[src/rtl/int4_operand_loader_pkg.sv]
// Shared INT4 accelerator constants, common to the operand loader and the MAC.
package int4_operand_loader_pkg;

  localparam int ACC_LANE_W        = 4;
  localparam int ACC_LANES_PER_BEAT = 8;
  localparam int ACC_BEAT_W        = ACC_LANE_W * ACC_LANES_PER_BEAT;
  localparam int ACC_BEATS         = 8;
  localparam int ACC_DATA_W        = ACC_BEAT_W * ACC_BEATS;
  localparam int ACC_VEC_W         = 264;

  function automatic logic [7:0] sat_inc(input logic [7:0] v);
    return (v == 8'hFF) ? v : v + 8'd1;
  endfunction

endpackage

[src/rtl/int4_operand_loader.sv]
// Assembles BEATS input beats of packed INT4 A/B operands into one vector pair
// and issues it to the MAC with first/last framing and a per-dot-product count.
module int4_operand_loader
  import int4_operand_loader_pkg::*;
#(
  parameter int BEAT_W = ACC_BEAT_W,
  parameter int BEATS  = ACC_BEATS,
  parameter int VEC_W  = ACC_VEC_W
) (
  input  logic              clk,
  input  logic              rst_n,
  input  logic              in_valid,
  output logic              in_ready,
  input  logic [BEAT_W-1:0] in_a,
  input  logic [BEAT_W-1:0] in_b,
  input  logic              in_last,
  input  logic              hold,
  input  logic              flush,
  output logic [VEC_W-1:0]  a_vec,
  output logic [VEC_W-1:0]  b_vec,
  output logic              int4_en,
  output logic              out_first,
  output logic              out_last,
  output logic [7:0]        vec_cnt,
  output logic              err
);

  localparam int DATA_W = BEAT_W * BEATS;
  localparam int CNT_W  = $clog2(BEATS);
  localparam logic [CNT_W-1:0] LAST_BEAT = CNT_W'(BEATS - 1);

  logic              ready_q;
  logic              first_pend;
  logic [CNT_W-1:0]  beat_cnt;
  logic [DATA_W-1:0] asm_a, asm_b;
  logic [DATA_W-1:0] full_a, full_b;
  logic              accept, is_final, frame_err, issue;

  assign in_ready  = ready_q & ~hold & ~flush;
  assign accept    = in_valid & in_ready;
  assign is_final  = (beat_cnt == LAST_BEAT);
  assign frame_err = accept & in_last & ~is_final;
  assign issue     = accept & is_final;

  // The final beat bypasses the assembly registers so it lands in the issued vector on the same edge.
  always_comb begin
    full_a = asm_a;
    full_b = asm_b;
    full_a[DATA_W-1 -: BEAT_W] = in_a;
    full_b[DATA_W-1 -: BEAT_W] = in_b;
  end

  always_ff @(posedge clk or negedge rst_n) begin
    if (!rst_n) begin
      ready_q    <= 1'b0;
      first_pend <= 1'b1;
      beat_cnt   <= '0;
      asm_a      <= '0;
      asm_b      <= '0;
      a_vec      <= '0;
      b_vec      <= '0;
      int4_en    <= 1'b0;
      out_first  <= 1'b0;
      out_last   <= 1'b0;
      vec_cnt    <= '0;
      err        <= 1'b0;
    end else begin
      ready_q   <= 1'b1;
      int4_en   <= issue;
      out_first <= issue & first_pend;
      out_last  <= issue & in_last;

      if (flush) begin
        beat_cnt   <= '0;
        first_pend <= 1'b1;
      end else if (frame_err) begin
        err        <= 1'b1;
        beat_cnt   <= '0;
        first_pend <= 1'b1;
      end else if (accept) begin
        asm_a[int'(beat_cnt)*BEAT_W +: BEAT_W] <= in_a;
        asm_b[int'(beat_cnt)*BEAT_W +: BEAT_W] <= in_b;
        beat_cnt <= is_final ? '0 : beat_cnt + 1'b1;
        if (is_final) begin
          a_vec      <= {{(VEC_W-DATA_W){1'b0}}, full_a};
          b_vec      <= {{(VEC_W-DATA_W){1'b0}}, full_b};
          first_pend <= in_last;
        end
      end

      // An issue can never coincide with the post-last clear: issues are BEATS accepts apart.
      if (issue) begin
        vec_cnt <= first_pend ? 8'd1 : sat_inc(vec_cnt);
      end else if (int4_en && out_last) begin
        vec_cnt <= '0;
      end
    end
  end

endmodule

[config.mk]
export PLATFORM = ihp-sg13g2
export DESIGN_NAME = int4_operand_loader
export DESIGN_NICKNAME = d
export VERILOG_FILES = /design/src/rtl/int4_operand_loader_pkg.sv /design/src/rtl/int4_operand_loader.sv
export SDC_FILE = /design/constraint.sdc
export NUM_CORES = 2
export LEC_CHECK = 0
export BUFFER_PORTS_ARGS = -buffer_cell sg13g2_buf_4
export CAP_MARGIN = 30
export CELL_PAD_IN_SITES_DETAIL_PLACEMENT = 2
export CELL_PAD_IN_SITES_GLOBAL_PLACEMENT = 2
export CORE_ASPECT_RATIO = 1.2
export CORE_MARGIN = 25
export CORE_UTILIZATION = 46
export DETAILED_ROUTE_END_ITERATION = 6
export PLACE_DENSITY = 0.91
export SLEW_MARGIN = 10
export SYNTH_ARGS = -nofsm -noshare
export SYNTH_HDL_FRONTEND = slang
export SYNTH_SLANG_ARGS = --single-unit
export TNS_END_PERCENT = 30
[constraint.sdc]
create_clock -name clk -period 2 [get_ports clk]
set_clock_uncertainty 0.05 [all_clocks]
set_input_delay 0.2 -clock clk [delete_from_list [all_inputs] [get_ports clk]]
set_output_delay 0.2 -clock clk [all_outputs]
set_load 0.02 [all_outputs]
==> results.sh <==
export IMPL_outcome="complete, but fails checks"
export IMPL_violations="max-fanout violations"
export IMPL_ys_ff_latch=977
export IMPL_grt_pass1_wl_mm=279
export IMPL_clkSlewWorstSetupHoldPaths_ps=30
export IMPL_initial_core_util=0.465
export IMPL_ioPinCount=611
export IMPL_synth_warnings=1
export IMPL_gp_congestion=0.622
export IMPL_routed_wl_mm=202
export IMPL_die_height_um=473
export IMPL_synth_xor_area_share=0.000212
export IMPL_antenna_cells=0
export IMPL_port_buffers=594
export IMPL_grt_pass1_vias=25980
export IMPL_multi_input_area_um2=18100
export IMPL_netlist_area_leader_share=0.699
export IMPL_coreArea_um2=147000
export IMPL_wire_per_inst_um=62.0
export IMPL_drtIter0Drc=1455
export IMPL_syn_inst=2223
export IMPL_required_ps=2240
export IMPL_switchingPower_w=0.00740
export IMPL_die_area_um2=190000
export IMPL_synthTopCellsByArea="dfrbpq_1 (70%), mux2_1 (25%), buf_4 (1.7%)"
export IMPL_syn2layout_area_growth_pct=27.4
export IMPL_clockPowerShare=0.412
export IMPL_cts_buffer_depth=4
export IMPL_taps=0
export IMPL_row_count=111
export IMPL_vias=24129
export IMPL_muxShareOfSynthArea=0.254
export IMPL_dp_slack_ps=-91.6
export IMPL_period_needed_ps=1860
export IMPL_postLayoutCoreUtil=0.592
export IMPL_tightestPinTransition_ps=372
export IMPL_path_max_fanout=8
export IMPL_cts_root_buffer="buf_16"
export IMPL_dp_cells=3008
export IMPL_worst_setup_path_end_kind="flop"
export IMPL_irDropWorstVdd_mv=29.2
export IMPL_drive_gt1_frac=0.265
export IMPL_setup_tns_ps=0
export IMPL_p_int_w=0.0402
export IMPL_drv_fanout=1
export IMPL_clk_latency_ps=430
export IMPL_power_density_nw_per_um2=546
export IMPL_p_leak_nw=4620
export IMPL_swShare=0.155
export IMPL_synth_ff_type="dfrbpq_1"
export IMPL_comb_power_share=0.020
export IMPL_grt_max_degree=17
export IMPL_cp_data_arrival_time_ps=2100
export IMPL_maxCapViolCount=0
export IMPL_grt_usage=0.135
export IMPL_finalSetupViolations=0
export IMPL_synth_avg_cell_area_um2=30.8
export IMPL_overflow=0
export IMPL_route_detailed_drc=0
export IMPL_seq_area_um2=47900
export IMPL_slew_headroom=0.851
export IMPL_nets=3321
export IMPL_vias_per_cell=7.41
export IMPL_synth_area_leader_cell="dfrbpq_1"
export IMPL_seq_area_frac_synth=0.699
export IMPL_hold_path_class="in -> reg"
export IMPL_setup_slack_ps=136
export IMPL_h_tree_depth=5
export IMPL_period_share=0.932
export IMPL_synth_compound_area_frac=0.00357
export IMPL_hpwlAfterDp_mm=132
export IMPL_final_cells=3256
export IMPL_synth_comb_area_leader="multiplexers"
export IMPL_synth_distinct_cells=29
export IMPL_seq_power_share=0.568
export IMPL_numCtsBuffers=172
export IMPL_cp_start_kind="flop"
export IMPL_netlist_area_um2=68500
export IMPL_crit_type="reg -> reg"
export IMPL_synthSimpleGateAreaFrac=0.00662
export IMPL_r2r_cells=8
export IMPL_ant_nets=0
export IMPL_grt_setup_unrepaired="false"
export IMPL_hold_viol=0
export IMPL_slew_viol_final=0
export IMPL_fillers=6986
export IMPL_die_w_um=402
export IMPL_dr_pass1_iters=4
export IMPL_cts_sinks=977
export IMPL_antenna_found_initial=2
export IMPL_max_freq_mhz=537
export IMPL_rrSetupSlack_ps=140
export IMPL_holdPathStages=4
export IMPL_cts_tree="built"
[cell usage after synthesis, types with 2 or more instances]
library cell and n:
nor2_1 3, mux2_1 960, nand2b_1 6, buf_4 79, a21oi_1 5, nand3_1 3, and2_1 4, dfrbpq_1 977
inv_1 13, buf_2 16, buf_8 21, nor4_2 4, nand4_1 4, nand2_1 12, o21ai_1 5, a22oi_1 7
buf_1 86, nor4_1 2, or2_1 2, a21o_1 5
[state kept, by name (all words and copies together), names as in the netlist]
name        flops
ready_q         1
first_pend      1
err             1
int4_en         1
asm_b         224
vec_cnt         8
out_first       1
out_last        1
b_vec         256
asm_a         224
beat_cnt        3
a_vec         256
[cell families (layout without fill, tap and decap cells)]
logic type,count (synthesis),after routing
AND/OR/NAND/NOR,45,45
buffers and inverters,215,1233
flip-flops,977,977
XOR/XNOR,1,1
other,2,17
multiplexers,960,960
AO/OA/AOI/OAI,23,23
[critical path: stages (launching register included)]
cell and delay, ps:
dfrbpq_1 260, nand3_1 190, or3_2 300, buf_8 140, buf_4 130, buf_4 90, buf_1 190, buf_2 200
mux2_1 180
[through the flow]
step	total power [W]	hold WS, ps	area (um2)
final	0.0476	147	87200
after CTS	0.0474	45.1	87200
after global routing	0.0484	62.3	87200
after global placement	0.0280	226	78000
after floorplan	0.0275	195	68600
after detailed placement	0.0281	234	78100
[final timing paths]
kind,start,endpoint
setup reg to reg,beat_cnt[2],b_vec[139]
hold / removal,flush,beat_cnt[2]
min in group asynchronous,rst_n,a_vec[203]
max in group asynchronous,rst_n,a_vec[252]
setup / recovery,beat_cnt[2],b_vec[139]
hold reg to reg,first_pend,out_first
[layout by cell type (no fill, tap or decap)]
| cell | netlist | routed |
|---|---|---|
| o21ai_1 | 5 | 5 |
| a221oi_1 | 1 | 1 |
| dfrbpq_1 | 977 | 977 |
| nor2_2 | 1 | 1 |
| tielo | 1 | 16 |
| a21o_1 | 5 | 5 |
| a22oi_1 | 7 | 7 |
| a21oi_1 | 5 | 5 |
| buf_4 | 79 | 608 |
| inv_1 | 13 | 14 |
| nand3_1 | 3 | 3 |
| and4_1 | 1 | 1 |
| xnor2_1 | 1 | 1 |
| nor2b_1 | 1 | 1 |
| and2_1 | 4 | 4 |
| buf_8 | 21 | 16 |
| nand2b_1 | 6 | 6 |
| nor4_1 | 2 | 2 |
| nand2_1 | 12 | 12 |
| tiehi | 1 | 1 |
| nand4_1 | 4 | 4 |
| nor4_2 | 4 | 4 |
| buf_16 | 0 | 179 |
| nor3_1 | 1 | 1 |
| buf_2 | 16 | 55 |
| buf_1 | 86 | 294 |
| nor2_1 | 3 | 3 |
| or2_1 | 2 | 2 |
| mux2_1 | 960 | 960 |
| or3_2 | 0 | 1 |
| dlygate4sd3_1 | 0 | 67 |
[layer usage]
| layer | part of all wire | wire length [um] | vias to the layer above | GRT usage |
|---|---|---|---|---|
| Metal1 | - | - | 10686 | - |
| Metal2 | 0.58 | 118000 | 12995 | 0.365 |
| Metal3 | 0.39 | 79300 | 444 | 0.189 |
| Metal4 | 0.022 | 4390 | 4 | 0.00426 |
| Metal5 | 0.00020 | 40 | - | 0 |
[cell type report]
| type | count | share of cell area |
|---|---|---|
| tie cells | 17 | 0.00141 |
| clock buffers | 178 | 0.0925 |
| inverters | 13 | 0.000811 |
| flip-flops and latches | 977 | 0.549 |
| clock inverters | 1 | 0.0000624 |
| repair buffers | 1041 | 0.149 |
| multi-input cells | 1029 | 0.208 |
[power by group through the flow]
stage | sequential (W) | combinational, W | clock [W]
3_3_place_gp | 0.0272 | 0.000756 | 0
4_1_cts | 0.0271 | 0.000936 | 0.0194
2_1_floorplan | 0.0272 | 0.000283 | 0
3_5_place_dp | 0.0272 | 0.000809 | 0
6_report | 0.0271 | 0.000960 | 0.0196
5_1_grt | 0.0271 | 0.00102 | 0.0203
[what timing repair did]
action | in CTS | in global routing
hold endpoints to repair | 514 | 0
endpoints found under the setup margin | 0 | 28
gates resized for setup | 0 | 1
hold buffers | 67 | 0
setup buffers | 0 | 2
No activity file was read; power rests on OpenSTA's default activity.
